[config.mk]
export PLATFORM = ihp-sg13g2
export DESIGN_NAME = reg_mux_pipe
export DESIGN_NICKNAME = d
export VERILOG_FILES = /design/src/rtl/reg_mux_pipe.sv
export SDC_FILE = /design/constraint.sdc
export NUM_CORES = 1
export LEC_CHECK = 0
export ABC_AREA = 1
export BUFFER_PORTS_ARGS = -buffer_cell sg13g2_buf_4
export CORE_MARGIN = 18
export CORE_UTILIZATION = 64
export CTS_BUF_LIST = sg13g2_buf_8
export CTS_CLUSTER_DIAMETER = 60
export DETAILED_ROUTE_END_ITERATION = 7
export PLACE_DENSITY_LB_ADDON = 0.3
export SLEW_MARGIN = 15
export SYNTH_ARGS = -nofsm -noshare
export SYNTH_HDL_FRONTEND = slang
export SYNTH_SLANG_ARGS = --single-unit
[constraint.sdc]
create_clock -name CLK -period 2.1 [get_ports CLK]
set_input_delay 0.21 -clock CLK [delete_from_list [all_inputs] [get_ports CLK]]
set_output_delay 0.21 -clock CLK [all_outputs]
set_load 0.05 [all_outputs]
[src/rtl/reg_mux_pipe.sv]
// Clock-enabled register chain with a runtime-selectable output tap.
// Latency changes drain the active stages so no sample is lost or duplicated.
module reg_mux_pipe #(
  parameter int WIDTH = 18,
  parameter int DEPTH = 4,
  parameter int LW    = $clog2(DEPTH + 1)
) (
  input  logic             CLK,
  input  logic             RST,
  input  logic             CE,
  input  logic             FLUSH,
  input  logic [LW-1:0]    LAT_SEL,
  input  logic             IN_VLD,
  input  logic [WIDTH-1:0] BLOCK_IN,
  output logic             IN_RDY,
  output logic             OUT_VLD,
  output logic [WIDTH-1:0] BLOCK_OUT,
  output logic             LAT_ERR
);

  typedef enum logic {RUN, DRAIN} state_t;

  state_t           state;
  state_t           state_nx;
  logic [LW-1:0]    lat_req;
  logic [LW-1:0]    lat_q;
  logic [LW-1:0]    lat_nx;
  logic             lat_oor;
  logic [WIDTH-1:0] d [DEPTH];
  logic [DEPTH-1:0] v;
  logic [DEPTH-1:0] act_msk;
  logic             drained;
  logic             accept;

  // Clamp the requested latency to the physical depth.
  always_comb begin
    lat_oor = LAT_SEL > LW'(DEPTH);
    lat_req = lat_oor ? LW'(DEPTH) : LAT_SEL;
  end

  // Drain is complete once no valid sample sits at or below the active tap.
  always_comb begin
    act_msk = '0;
    for (int k = 0; k < DEPTH; k++)
      act_msk[k] = int'(lat_q) > k;
    drained = (v & act_msk) == '0;
  end

  // Next-state logic: leave RUN on any latency mismatch, adopt it once drained.
  always_comb begin
    state_nx = state;
    lat_nx   = lat_q;
    unique case (state)
      RUN: begin
        if (lat_req != lat_q)
          state_nx = DRAIN;
      end
      DRAIN: begin
        if (drained) begin
          state_nx = RUN;
          lat_nx   = lat_req;
        end
      end
      default: state_nx = RUN;
    endcase
  end

  // Handshake: only accept while running at the requested latency.
  always_comb begin
    IN_RDY = (state == RUN) && (lat_req == lat_q);
    accept = IN_VLD & IN_RDY;
  end

  // State and active-latency registers; reset adopts the request directly.
  always_ff @(posedge CLK) begin
    if (RST) begin
      state <= RUN;
      lat_q <= lat_req;
    end else begin
      state <= state_nx;
      lat_q <= lat_nx;
    end
  end

  // Stage data and valid shift; FLUSH drops valids but keeps data.
  always_ff @(posedge CLK) begin
    if (RST) begin
      v <= '0;
      for (int k = 0; k < DEPTH; k++)
        d[k] <= '0;
    end else if (FLUSH) begin
      v <= '0;
    end else if (CE) begin
      d[0] <= BLOCK_IN;
      v[0] <= accept;
      for (int k = 1; k < DEPTH; k++) begin
        d[k] <= d[k-1];
        v[k] <= v[k-1];
      end
    end
  end

  // Sticky out-of-range latency flag.
  always_ff @(posedge CLK) begin
    if (RST)
      LAT_ERR <= 1'b0;
    else if (lat_oor)
      LAT_ERR <= 1'b1;
  end

  // Output tap: bypass at latency 0, otherwise the selected stage.
  always_comb begin
    BLOCK_OUT = BLOCK_IN;
    OUT_VLD   = accept;
    for (int k = 0; k < DEPTH; k++) begin
      if (lat_q == LW'(k + 1)) begin
        BLOCK_OUT = d[k];
        OUT_VLD   = v[k];
      end
    end
  end

endmodule

[ihp-sg13g2_excerpts/config.mk]
# From ihp-sg13g2/config.mk (excerpt)
# The design's config.mk overrides what is set with ?=.
export DONT_USE_CELLS += \
sg13g2_lgcp_1 \
sg13g2_sighold \
sg13g2_slgcp_1 \
sg13g2_dfrbp_2
export IO_PLACER_V ?= Metal2
export IO_PLACER_H ?= Metal3
export CORE_MARGIN ?= 17.5
export PLACE_DENSITY ?= 0.65
export MIN_ROUTING_LAYER    ?= Metal2
export MAX_ROUTING_LAYER    ?= Metal5
[ihp-sg13g2_excerpts/tech.lef]
# From ihp-sg13g2/lef/sg13g2_tech.lef (excerpt)
LAYER Metal2
  TYPE ROUTING ;
  DIRECTION VERTICAL ;
  PITCH 0.48 ;
  WIDTH 0.20 ;
END Metal2
LAYER Metal3
  TYPE ROUTING ;
  DIRECTION HORIZONTAL ;
  PITCH 0.42 ;
  WIDTH 0.20 ;
END Metal3
LAYER Metal4
  TYPE ROUTING ;
  DIRECTION VERTICAL ;
  PITCH 0.48 ;
  WIDTH 0.20 ;
END Metal4
LAYER Metal5
  TYPE ROUTING ;
  DIRECTION HORIZONTAL ;
  PITCH 0.42 ;
  WIDTH 0.20 ;
END Metal5
# From ihp-sg13g2/lef/sg13g2_stdcell.lef (excerpt)
SITE CoreSite
  CLASS CORE ;
  SIZE 0.48 BY 3.78 ;
END CoreSite
[ihp-sg13g2_excerpts/setRC.tcl]
# From ihp-sg13g2/setRC.tcl (excerpt)
# kohm/um and pF/um, for estimates until the routed wires are extracted.
set_layer_rc -layer Metal2 -resistance 2.53519E-03 -capacitance 1.69121E-04
set_layer_rc -layer Metal3 -resistance 1.54329E-03 -capacitance 1.82832E-04
set_layer_rc -layer Metal4 -resistance 6.31424E-04 -capacitance 1.66454E-04
set_layer_rc -layer Metal5 -resistance 6.84051E-04 -capacitance 8.57431E-05
set_wire_rc -signal -resistance 2.07259E-03 -capacitance 1.73072E-04
set_wire_rc -clock -resistance 2.48603E-03 -capacitance 1.44812E-04
[ihp-sg13g2_excerpts/cells.lib]
/* Excerpt of the cell library that the flow read, with its values unchanged. It holds, for a
   selection of cell families, the type with the most instances after synthesis of run 1. Some cells
   of the worst setup path after synthesis of run 1 are included. Delay tables are given for some
   arcs of that path, cut to the rows and columns near its slews and loads. Of an arc's conditions,
   only those that set its delay on the path are kept. The other tables are samples, cut to their
   first index points. Other cells, attributes and tables are omitted. */
/* ihp-sg13g2/lib/sg13g2_stdcell_typ_1p20V_25C.lib */
library (sg13g2_stdcell_typ_1p20V_25C) {
  delay_model : table_lookup;
  capacitive_load_unit (1,pf);
  leakage_power_unit : "1pW";
  time_unit : "1ns";
  voltage_unit : "1V";
  nom_temperature : 25;
  nom_voltage : 1.2;
  operating_conditions (sg13g2_stdcell_typ_1p20V_25C) {
    process : 1;
    temperature : 25;
    voltage : 1.2;
  }
  power_lut_template (POWER_7x7ds1) {
    variable_1 : input_transition_time;
    variable_2 : total_output_net_capacitance;
  }
  lu_table_template (TIMING_DELAY_7x7ds1) {
    variable_1 : input_net_transition;
    variable_2 : total_output_net_capacitance;
  }
  cell (sg13g2_a22oi_1) {
    area : 10.8486;
    pin (Y) {
      direction : "output";
      function : "!((A1*A2)+(B1*B2))";
      max_capacitance : 0.3;
      timing () {
        related_pin : "A2";
        timing_sense : negative_unate;
        timing_type : combinational;
        when : "(A1 * B1)";
        cell_fall (TIMING_DELAY_7x7ds1) {
          index_1 ("0.0186, 0.0966");
          index_2 ("0.001, 0.0234, 0.039");
          values ( \
            "0.0483823, 0.143352, 0.207556", \
            "0.0785711, 0.180684, 0.24529" \
          );
        }
      }
    }
    pin (A1) {
      direction : "input";
      capacitance : 0.00310361;
      rise_capacitance : 0.00308057;
      fall_capacitance : 0.00312665;
    }
    pin (A2) {
      direction : "input";
      capacitance : 0.00309569;
      rise_capacitance : 0.00314706;
      fall_capacitance : 0.00304433;
    }
    pin (B1) {
      direction : "input";
      capacitance : 0.00303787;
      rise_capacitance : 0.00317505;
      fall_capacitance : 0.0029007;
    }
    pin (B2) {
      direction : "input";
      capacitance : 0.00301539;
      rise_capacitance : 0.00307879;
      fall_capacitance : 0.002952;
    }
  }
  cell (sg13g2_buf_8) {
    area : 23.5872;
    pin (X) {
      direction : "output";
      function : "A";
      max_capacitance : 2.4;
      timing () {
        related_pin : "A";
        timing_sense : positive_unate;
        timing_type : combinational;
        cell_rise (TIMING_DELAY_7x7ds1) {
          index_1 ("0.0186, 0.0966");
          index_2 ("0.001, 0.1872");
          values ( \
            "0.0558704, 0.128711", \
            "0.0936785, 0.167695" \
          );
        }
      }
    }
    pin (A) {
      direction : "input";
      capacitance : 0.00856578;
      rise_capacitance : 0.00870885;
      fall_capacitance : 0.00842272;
    }
  }
  cell (sg13g2_dfrbpq_1) {
    area : 48.9888;
    pin (Q) {
      direction : "output";
      function : "IQ";
      max_capacitance : 0.3;
      timing () {
        related_pin : "CLK";
        timing_sense : non_unate;
        timing_type : rising_edge;
        cell_rise (TIMING_DELAY_7x7ds1) {
          index_1 ("0.0186, 0.0966");
          index_2 ("0.001, 0.0234, 0.039");
          values ( \
            "0.156312, 0.221556, 0.264872", \
            "0.193883, 0.259702, 0.303134" \
          );
        }
      }
    }
    pin (CLK) {
      direction : "input";
      capacitance : 0.00276968;
      rise_capacitance : 0.00296935;
      fall_capacitance : 0.00253673;
    }
    pin (D) {
      direction : "input";
      capacitance : 0.00141962;
      rise_capacitance : 0.00140953;
      fall_capacitance : 0.00142972;
    }
    pin (RESET_B) {
      direction : "input";
      capacitance : 0.00508666;
      rise_capacitance : 0.00509659;
      fall_capacitance : 0.00507838;
    }
    ff (IQ,IQN) {
      clear : "RESET_B'";
      clocked_on : "CLK";
      next_state : "D";
    }
  }
  cell (sg13g2_inv_1) {
    area : 5.4432;
    cell_leakage_power : 63.0032;
    pin (Y) {
      direction : "output";
      function : "!(A)";
      max_capacitance : 0.3;
    }
    pin (A) {
      direction : "input";
      capacitance : 0.00286745;
      rise_capacitance : 0.0029192;
      fall_capacitance : 0.00281571;
    }
  }
  cell (sg13g2_inv_4) {
    area : 10.8864;
    pin (Y) {
      direction : "output";
      function : "!(A)";
      max_capacitance : 1.2;
      timing () {
        related_pin : "A";
        timing_sense : negative_unate;
        timing_type : combinational;
        cell_fall (TIMING_DELAY_7x7ds1) {
          index_1 ("0.0186, 0.0966, 0.174");
          index_2 ("0.001, 0.0936");
          values ( \
            "0.0162646, 0.0721143", \
            "0.0319803, 0.117677", \
            "0.0399339, 0.151627" \
          );
        }
      }
    }
    pin (A) {
      direction : "input";
      capacitance : 0.0112211;
      rise_capacitance : 0.0114223;
      fall_capacitance : 0.0110198;
    }
  }
  cell (sg13g2_nand2_1) {
    area : 7.2576;
    cell_leakage_power : 81.2456;
    pin (Y) {
      direction : "output";
      function : "!(A*B)";
      max_capacitance : 0.3;
      internal_power () {
        related_pin : "B";
        rise_power (POWER_7x7ds1) {
          index_1 ("0.0186, 0.0966, 0.174");
          index_2 ("0.001, 0.0234, 0.039");
          values ( \
            "0.00191815, 0.00206323, 0.00203896", \
            "0.00176814, 0.00192937, 0.00193448", \
            "0.00188254, 0.00186873, 0.00190522" \
          );
        }
      }
    }
    pin (A) {
      direction : "input";
      capacitance : 0.00288593;
      rise_capacitance : 0.00292764;
      fall_capacitance : 0.00284422;
    }
    pin (B) {
      direction : "input";
      capacitance : 0.00297812;
      rise_capacitance : 0.00309603;
      fall_capacitance : 0.0028602;
    }
  }
  cell (sg13g2_o21ai_1) {
    area : 9.072;
    cell_leakage_power : 126.64;
    pin (Y) {
      direction : "output";
      function : "!((A1+A2)*B1)";
      max_capacitance : 0.3;
      timing () {
        related_pin : "A2";
        timing_sense : negative_unate;
        timing_type : combinational;
        cell_rise (TIMING_DELAY_7x7ds1) {
          index_1 ("0.0186, 0.0966");
          index_2 ("0.039, 0.0648, 0.108");
          values ( \
            "0.323736, 0.501108, 0.797254", \
            "0.359716, 0.537206, 0.834034" \
          );
        }
      }
      internal_power () {
        related_pin : "B1";
        rise_power (POWER_7x7ds1) {
          index_1 ("0.0186, 0.0966");
          index_2 ("0.001, 0.0234");
          values ( \
            "0.00172614, 0.00224959", \
            "0.00156982, 0.00200902" \
          );
        }
      }
    }
    pin (A1) {
      direction : "input";
      capacitance : 0.00337155;
      rise_capacitance : 0.00346418;
      fall_capacitance : 0.00327892;
    }
    pin (A2) {
      direction : "input";
      capacitance : 0.0033406;
      rise_capacitance : 0.00352754;
      fall_capacitance : 0.00315366;
    }
    pin (B1) {
      direction : "input";
      capacitance : 0.00320963;
      rise_capacitance : 0.00329962;
      fall_capacitance : 0.00311964;
    }
  }
}
# Yosys cells after proc, flatten, opt, wreduce, memory -nomap -nowiden
# Memory sizes are Yosys's and may differ from the RTL's.
# Index checks and enable logic that the tools add are counted.
dict set report totals {
  regBits 9
  ramBits 72
  wordCells 54
  mem_count 1
}
dict set report op_classes {
  n_lt_le_gt_ge 5
  n_eq_ne 6
  muxes 25
  bitwise_logic 7
  reduce_logical 6
}
# memory depth width rd rd_ports_with_merged_regs wr line_no
set mem_list {}
lappend mem_list {d 4 18 4 0 4 29} ;# logic [WIDTH-1:0] d [DEPTH];
# cell n
set ops {}
lappend ops {{$mux W18} 8}
lappend ops {{$mux W1} 12}
lappend ops {{$mux W3} 4}
lappend ops {{$eq A3 B2 Y1 const B} 2}
lappend ops {{$gt A3 B1 Y1 const B} 2}
lappend ops {{$gt A3 B2 Y1 const B} 2}
lappend ops {{$and A4 B4 Y4} 1}
lappend ops {{$logic_not A4 Y1} 1}
lappend ops {{$or A1 B1 Y1} 4}
lappend ops {{$reduce_bool A2 Y1} 2}
lappend ops {{$eq A3 B1 Y1 const B} 1}
lappend ops {{$eq A3 B3 Y1} 1}
lappend ops {{$eq A3 B3 Y1 const B} 1}
lappend ops {{$gt A3 B3 Y1 const B} 1}
lappend ops {{$ne A3 B3 Y1} 1}
lappend ops {{$pmux W1 S2} 1}
lappend ops {{$reduce_and A2 Y1} 1}
lappend ops {{$reduce_or A2 Y1} 1}
lappend ops {{$and A1 B1 Y1} 1}
lappend ops {{$logic_and A1 B1 Y1} 1}
lappend ops {{$not A1 Y1} 1}

# Depth between registers and ports, before layout
# Gate-level depths: netlist of run 1.
dict set report depth {
  depth_word 9
  mapped_depth 11
  ltp_nobuf 11
}

# Least setup slack after synthesis of run 1
# No wires, ideal clock.
dict set report synth_path {
  path_kind {register to output}
  start {reg lat_q[1]}
  end {out BLOCK_OUT[0]}
  arrival_time_ns 1.118
  path_slack_ns 0.772
  stages_incl_launch_ff 9
  path_buffers 2
  path_cell_list {dfrbpq_1 > inv_4 > nor2_2 > buf_8 > inv_2 > nor2_2 > buf_8 > a22oi_1 > o21ai_1}
}
dict set report synth_between {
  elab_chain_cells 5
  elab_cells_between_ends 8
  classes_between {4 x eq/ne; 4 x mux}
}
# item line_no
set synth_lines {}
lappend synth_lines {{start: declaration} 26} ;# logic [LW-1:0] lat_q;
lappend synth_lines {{start signal: assignment} 78} ;# lat_q <= lat_req;
lappend synth_lines {{start signal: assignment} 81} ;# lat_q <= lat_nx;
lappend synth_lines {{$eq A3 B1 Y1} 116} ;# if (lat_q == LW'(k + 1)) begin
lappend synth_lines {{$mux W18 (3 in a row)} 116}
lappend synth_lines {{$mux W18 *} 116}
lappend synth_lines {{end: declaration} 17} ;# output logic [WIDTH-1:0] BLOCK_OUT,
# Every way passes the cells marked *; elsewhere a longest branch is shown, timed or not.

# Final worst setup path of run 1
dict set report layout_path {
  start {reg lat_q[1]}
  end {out BLOCK_OUT[7]}
}
# The elaborated chain is that of the path after synthesis.

# The excerpt's cells in the synthesized netlist of run 1
# cell_type n total_area_um2
set synth_cells_by_type {}
lappend synth_cells_by_type {inv_1 100 544.3}
lappend synth_cells_by_type {o21ai_1 99 898.1}
lappend synth_cells_by_type {nand2_1 90 653.2}
lappend synth_cells_by_type {dfrbpq_1 81 3968.1}
lappend synth_cells_by_type {a22oi_1 19 206.1}
lappend synth_cells_by_type {buf_8 4 94.3}
lappend synth_cells_by_type {inv_4 2 21.8}
lappend synth_cells_by_type {{other types (15)} 93 950.7}
lappend synth_cells_by_type {{all cells} 488 7336.7}

# Slew, load and delay along the worst setup path after synthesis of run 1
# No wires, ideal clock.
dict set report synth_launch {
  path_kind {register to output}
  launch_clk_at_ns 0.0000
}
# cell_type pins edge_in_out input_slew_ns output_load_pF cell_delay_ns
set synth_arcs {}
lappend synth_arcs {dfrbpq_1 CLK->Q rise->rise 0.0000 0.0240 0.2141}
lappend synth_arcs {inv_4 A->Y rise->fall 0.1055 0.0110 0.0425}
lappend synth_arcs {nor2_2 B->Y fall->rise 0.0289 0.0144 0.0756}
lappend synth_arcs {buf_8 A->X rise->rise 0.0802 0.0320 0.0980}
lappend synth_arcs {inv_2 A->Y rise->fall 0.0320 0.0055 0.0260}
lappend synth_arcs {nor2_2 B->Y fall->rise 0.0170 0.0174 0.0805}
lappend synth_arcs {buf_8 A->X rise->rise 0.0915 0.0308 0.1030}
lappend synth_arcs {a22oi_1 A2->Y rise->fall 0.0319 0.0032 0.0628}
lappend synth_arcs {o21ai_1 A2->Y fall->rise 0.0540 0.0500 0.4157}
dict set report synth_capture {
  arrival_time_ns 1.1182
  required_time_ns 1.8900
  path_slack_ns 0.7718
}

==> results by group, run 1 <==
Routing
  – Wire length on Metal4: 558 um
  – Overall via count from detail_route: 3595
  – # DRC: 0
  – Wire length per cell after detailed routing: 20.0 um
  – Metal2 Routed Length: 7440 um
  – Wire length on Metal3: 5150 um
  – Detailed Routing Iterations Pass 1: 4
  – Aggregate routed wire length: 13100 um
  – Violation count after the first detailed-routing iteration: 303
  – Vias per cell: 5.47
  – Post-detailed-route count of antenna-violating nets: 0

Synth
  – Area share of the leading cell type in the synthesized netlist: 54.1%
  – Netlist area before placement: 0.00734 mm^2
  – Cell type contributing the most total cell area after synthesis: dfrbpq_1
  – Main combinational cell family by area after synthesis: compound AO/OA/AOI/OAI gates
  – Xor and xnor fraction of the mapped netlist area: 0.198%
  – Part of the Yosys area used for sequential elements: 54.1%
  – Synth cell types: 22
  – Cells taking the most area after synthesis: dfrbpq_1, o21ai_1, nand2_1, inv_1, a21oi_1
  – Synthesized flop and latch total: 81
  – Average footprint of a synthesized cell: 15.0 um^2
  – Most used DFF post-synth: dfrbpq_1
  – Synthesized netlist cell count: 488
  – Post-synthesis compound-gate area fraction: 22.0%
  – Area fraction in and, or, nand and nor cells after synthesis: 11.1%
  – Post-synthesis mux area share: 0%
  – Yosys warnings: 1

Global route
  – Maximum number of pins on one net before global-route repair: 17
  – Number of global-route vias before repair: 3617
  – Wire length of the first global-routing pass: 21800 um
  – Antenna violations before repair: 0
  – Aggregate global routing overflow: 0
  – Tot GR Track Use: 9.42%

Final layout
  – Count of nets after finishing: 670
  – Fraction of layout instances using a drive strength above 1: 11.6%
  – Most used cells in the layout excluding fill and tap cells: inv_1, o21ai_1, nand2_1, dfrbpq_1, tiehi
  – Non-Filler Instances: 657
  – Most common cell after layout, fill and taps aside: inv_1
  – Layout-stage area growth over the synthesis result: 23.1%
  – Post-route core utilization: 80.1%
  – Antenna diodes: 0

Floorplanning
  – Number of core rows: 28
  – Horizontal die dimension: 143 um
  – Vertical die dimension: 143 um
  – Area of the placeable core: 0.0113 mm^2
  – I/O pin count: 47
  – Tap Cells: 0
  – Effective utilization at floorplan: 65.1%
  – Die Footprint: 0.0205 mm^2

Min path
  – Type of the tightest min-delay check: input pin to register
  – Worst Hold Endpoint: LAT_ERR
  – Start point of the worst hold path: RST
  – Worst hold path depth: 2

Worst setup path
  – CP startpoint kind: register
  – Kind of critical path: register to output port
  – Nature of the critical path endpoint: output port
  – Reg-to-Reg End: lat_q[0]
  – Cell chain of the critical path: inv_4 -> nor2_2 -> nand2_2 -> inv_4 -> buf_1 -> buf_1 -> a221oi_1 -> a22oi_1 -> buf_4
  – CP Data Required Time: 1890 ps
  – Worst Path Buf+Inv: 5
  – Worst Path Max Fanout: 8
  – Slowest CP cell: dfrbpq_1
  – WP depth: 9
  – Reg-to-reg critical path startpoint: lat_q[1]
  – Family of cells with the greatest summed delay on the critical path: buffers and inverters
  – Critical path data arrival time: 1570 ps
  – Crit path largest cell delay: 250 ps
  – Number of cells on the worst reg-to-reg path: 10
  – R2R setup slack: 950 ps

Placed design
  – Routability-driven placement congestion ratio: 0.484
  – Port Buffer Count: 46
  – Detailed Place HPWL: 9980 um
  – Placed Instances: 625

Clocking
  – CTS hold repair buffers: 0
  – Clock slew seen by the registers of the worst setup and hold paths: 30 ps
  – Clock insertion delay at the later pin of the skew report: 220 ps
  – CTS tree: built
  – Cell chosen for the clock root: buf_8
  – Post-cts resize count: 0
  – Clock tree sinks: 81
  – Clk buf depth: 2
  – H-Tree Level Count: 4
  – Clock buffer count from CTS: 17
  – Post-CTS Repair Setup Buffers: 0

Timing
  – Slew Limit Headroom: 87.3%
  – Period minus WS final: 1780 ps
  – Transition time at the pin with the least slew margin: 319 ps
  – Hold Fails Final Rpt: 0
  – Worst-case clock skew: 2.70 ps
  – Count of final max-slew check failures: 0
  – Final total negative setup slack: 0 ps
  – Number of setup violations in the final report: 0
  – Number of max-fanout violations in the final report: 1
  – RSZ-0062 raised after global routing: no
  – Final Cycle Share: 85.0%
  – FMAX: 561 MHz
  – Final hold slack: 129 ps

Pwr
  – Worst vdd rail ir drop: 0.00541 V
  – Leakage power figure: 193 nW
  – Pwr dens: 423 mW/mm^2

Outcome
  – Violated checks: max-fanout violations
  – Outcome: finished with violations

Job
  – Max Cap Viol: 0
==> power by group <==
part           internal [mW]  total (mW)  switching (mW)
Combinational          0.211       0.632           0.422
Sequential              2.14        2.17          0.0256
Clock                  0.610        1.02           0.412
==> worst max-delay path by stage <==
stage / endpoint / slack, ps / start
after detailed placement: BLOCK_OUT[7] / 550 / lat_q[1]
after floorplan: BLOCK_OUT[0] / 770 / lat_q[1]
final: BLOCK_OUT[7] / 320 / lat_q[1]
after global placement: BLOCK_OUT[0] / 660 / lat_q[1]
after global routing: BLOCK_OUT[7] / 170 / lat_q[1]
after CTS: BLOCK_OUT[7] / 290 / lat_q[1]
==> per-stage QoR <==
stage	cell area [um^2]	total power [mW]	setup WS [ps]
2_1_floorplan	7920	2.60	772
3_3_place_gp	8550	2.80	655
3_5_place_dp	8550	2.81	550
4_1_cts	9030	3.84	289
5_1_grt	9030	3.96	170
6_report	9030	3.82	316
==> final cells by class <==
class	instances	area, um^2
Clock buffer	17	401
Clock inverter	15	81.6
Fill cell	475	2250
Inverter	103	573
Multi-Input combinational cell	273	2450
Sequential cell	81	3970
Tie cell	81	588
Timing Repair Buffer	87	971
==> logic make-up (layout without fill, tap and decap cells) <==
family	after synthesis	count (layout)
AOI/OAI and AO/OA	165	165
xor gates and xnor gates	1	1
buffers and inverters	133	222
DFF	81	81
other	1	81
and+or+nand+nor	107	107
==> cell usage after synthesis (3+ instances only) <==
cell	number
nand2_1	90
o21ai_1	99
inv_1	100
a22oi_1	19
nand2_2	3
dfrbpq_1	81
buf_1	4
nor2_2	3
buf_8	4
a221oi_1	16
buf_2	19
buf_4	3
a21oi_1	31
nor2_1	6
==> sequential cells by signal, indices dropped and copies added, names as in the netlist <==
register	flops
lat_q	3
LAT_ERR	1
state	1
d	72
v	4
==> per-layer routing <==
layer | up-vias | GRT usage, % | part of all wire [%]
Metal5 | - | 0 | 0
Metal4 | 0 | 0 | 4.2
Metal3 | 110 | 13.3 | 39
Metal2 | 1594 | 25.8 | 57
Metal1 | 1891 | - | -
(Power assumes the default switching activity.)
==> run 2: changes to the inputs <==
- ABC_AREA: 1 -> 0
- CORE_UTILIZATION: 64 -> 54
- clock period: 2.1 -> 1.5 ns (I/O delays scaled with it)
==> results by group, run 2 <==
Routing
  – Metal2 Routed Length: 7130 um
  – # DRC: 0
  – Detailed Routing Iterations Pass 1: 4
  – Wire length per cell after detailed routing: 21.0 um
  – Vias per cell: 5.59
  – Overall via count from detail_route: 3764
  – Wire length on Metal4: 822 um
  – Aggregate routed wire length: 14100 um
  – Violation count after the first detailed-routing iteration: 213
  – Post-detailed-route count of antenna-violating nets: 0
  – Wire length on Metal3: 6170 um

Floorplanning
  – Area of the placeable core: 0.0141 mm^2
  – Vertical die dimension: 157 um
  – Number of core rows: 31
  – I/O pin count: 47
  – Die Footprint: 0.0246 mm^2
  – Horizontal die dimension: 157 um
  – Effective utilization at floorplan: 55.8%
  – Tap Cells: 0

Timing
  – Slew Limit Headroom: 87.3%
  – Worst-case clock skew: 4.42 ps
  – Final total negative setup slack: 0 ps
  – Number of max-fanout violations in the final report: 1
  – Final hold slack: 73.1 ps
  – Period minus WS final: 1410 ps
  – Hold Fails Final Rpt: 0
  – Number of setup violations in the final report: 0
  – RSZ-0062 raised after global routing: no
  – FMAX: 711 MHz
  – Transition time at the pin with the least slew margin: 317 ps
  – Final Cycle Share: 93.8%
  – Count of final max-slew check failures: 0

Placed design
  – Routability-driven placement congestion ratio: 0.471
  – Port Buffer Count: 46
  – Detailed Place HPWL: 11100 um

Final layout
  – Most common cell after layout, fill and taps aside: nand2_1
  – Register bank with the most flops: d
  – Count of nets after finishing: 686
  – Flip-flop count of the largest register, all copies and words added: 72
  – Most used cells in the layout excluding fill and tap cells: nand2_1, o21ai_1, tiehi, dfrbpq_1, buf_1
  – Storage cell area: 0.00397 mm^2
  – Multi-input gate area in the final layout: 0.00329 mm^2
  – Fillcell total: 693
  – Layout-stage area growth over the synthesis result: 22.6%
  – Largest registers: d x72, v x4, lat_q x3
  – Fraction of layout instances using a drive strength above 1: 13.5%
  – Antenna diodes: 0

Outcome
  – Outcome: finished with violations
  – Violated checks: max-fanout violations

Job
  – Max Cap Viol: 0

Worst setup path
  – CP Data Required Time: 1350 ps
  – Worst Path Max Fanout: 7
  – Nature of the critical path endpoint: output port
  – Critical path data arrival time: 1260 ps
  – CP startpoint kind: register
  – Kind of critical path: register to output port

Synth
  – Cells taking the most area after synthesis: dfrbpq_1, nand2_1, o21ai_1, a22oi_1, mux2_1
  – Yosys warnings: 1
  – Area share of the leading cell type in the synthesized netlist: 50.4%
  – Average footprint of a synthesized cell: 16.2 um^2
  – Most used DFF post-synth: dfrbpq_1
  – Synthesized netlist cell count: 486
  – Cell type contributing the most total cell area after synthesis: dfrbpq_1
  – Synthesized flop and latch total: 81
  – Most frequent cell after synthesis: nand2_1
  – Synth cell count leaders: nand2_1, o21ai_1, dfrbpq_1, a22oi_1, mux2_1
  – Synth cell types: 30
  – Netlist area before placement: 0.00788 mm^2
  – Part of the Yosys area used for sequential elements: 50.4%

Clocking
  – Clock slew seen by the registers of the worst setup and hold paths: 30 ps
  – Clock buffer count from CTS: 17
  – CTS tree: built
  – Clock insertion delay at the later pin of the skew report: 230 ps
  – Cell chosen for the clock root: buf_8
  – H-Tree Level Count: 4
  – Clock tree sinks: 81
  – Clk buf depth: 2

Global route
  – Tot GR Track Use: 8.11%
  – Global-route Metal4 utilization: 0.0933%
  – Number of global-route vias before repair: 3730
  – Antenna violations before repair: 0
  – Most Used Layer, Global Route: Metal2
  – Aggregate global routing overflow: 0
  – Metal3 layer usage reported by global route: 12.9%
  – Maximum number of pins on one net before global-route repair: 17
  – Global routing Metal2 resource utilization: 20.3%
  – Wire length of the first global-routing pass: 22800 um

Pwr
  – Reported net switching power: 1.04 mW
  – Switching share of power: 20.2%
  – Design internal power: 4.12 mW
  – Portion of total power attributed to sequential cells: 58.4%
  – Pwr dens: 534 mW/mm^2
  – Leakage power figure: 335 nW
  – Worst vdd rail ir drop: 0.00830 V
  – Clk network pwr share: 28.0%
  – Comb power frac: 13.5%

Min path
  – Type of the tightest min-delay check: input pin to register
run 2: cell families (layout without fill, tap and decap cells):
group                     count (synthesis)  in the layout  share of synthesized area, %
xor gates and xnor gates                  2              2                         0.369
other                                     1             81                        0.0921
muxes                                    21             21                          4.84
DFF                                      81             81                          50.4
and+or+nand+nor                         189            189                          18.8
buffers and inverters                    49            156                          7.97
AOI/OAI and AO/OA                       143            143                          17.6
run 2: worst paths after layout:
kind | start | to | slack [ps] | cells past startpoint
min | RST | LAT_ERR | 70 | 2
min reg2reg | LAT_ERR | LAT_ERR | 290 | 2
max reg2reg | lat_q[2] | lat_q[2] | 240 | 6
max | lat_q[2] | OUT_VLD | 90 | 7
run 2: power by group through the flow:
stage	combinational, mW	sequential (mW)	clock, mW
finish	0.698	3.02	1.45
floorplan	0.481	3.04	0
global route	0.756	3.02	1.57
global placement	0.662	3.04	0
CTS	0.680	3.02	1.48
detailed placement	0.673	3.04	0
run 2: per-layer routing:
layer	vias up	part of all wire, %
Metal5	-	0.085
Metal4	2	5.8
Metal3	136	44
Metal2	1627	50
Metal1	1999	-
run 2: final cells by class:
class,count,share of cell area (%)
sequential,81,41.1
multi-input combinational,355,34.0
timing repair buffer,116,13.3
tie,81,6.08
clock buffer,17,4.15
clock inverter,15,0.845
inverter,8,0.469
run 2: repair_timing:
action / 4_1_cts / 5_1_grt
setup buffers: 0 / 1
pin swaps: 0 / 0
setup endpoints to repair: 13 / 19
resized for setup: 6 / 14
hold buffers: 0 / 0
run 2: through the flow:
| stage | power [mW] | area (um^2) | instances | worst slack, ps | utilization (%) |
|---|---|---|---|---|---|
| floorplan | 3.52 | 8460 | 566 | 227 | - |
| global placement | 3.70 | 9110 | 639 | 183 | 64.5 |
| detailed placement | 3.72 | 9110 | 640 | 194 | 64.6 |
| CTS | 5.17 | 9610 | 672 | 1.34 | 68.1 |
| global route | 5.34 | 9660 | 673 | 10.2 | 68.4 |
| finish | 5.16 | 9660 | 673 | 93.5 | 68.4 |
run 2: critical path, cell delays in order (launching register included):
cell and delay [ps]:
dfrbpq_1 180, buf_1 140, buf_2 160, nand2b_1 90, o21ai_1 70, or4_1 190
a21oi_2 100, buf_8 110
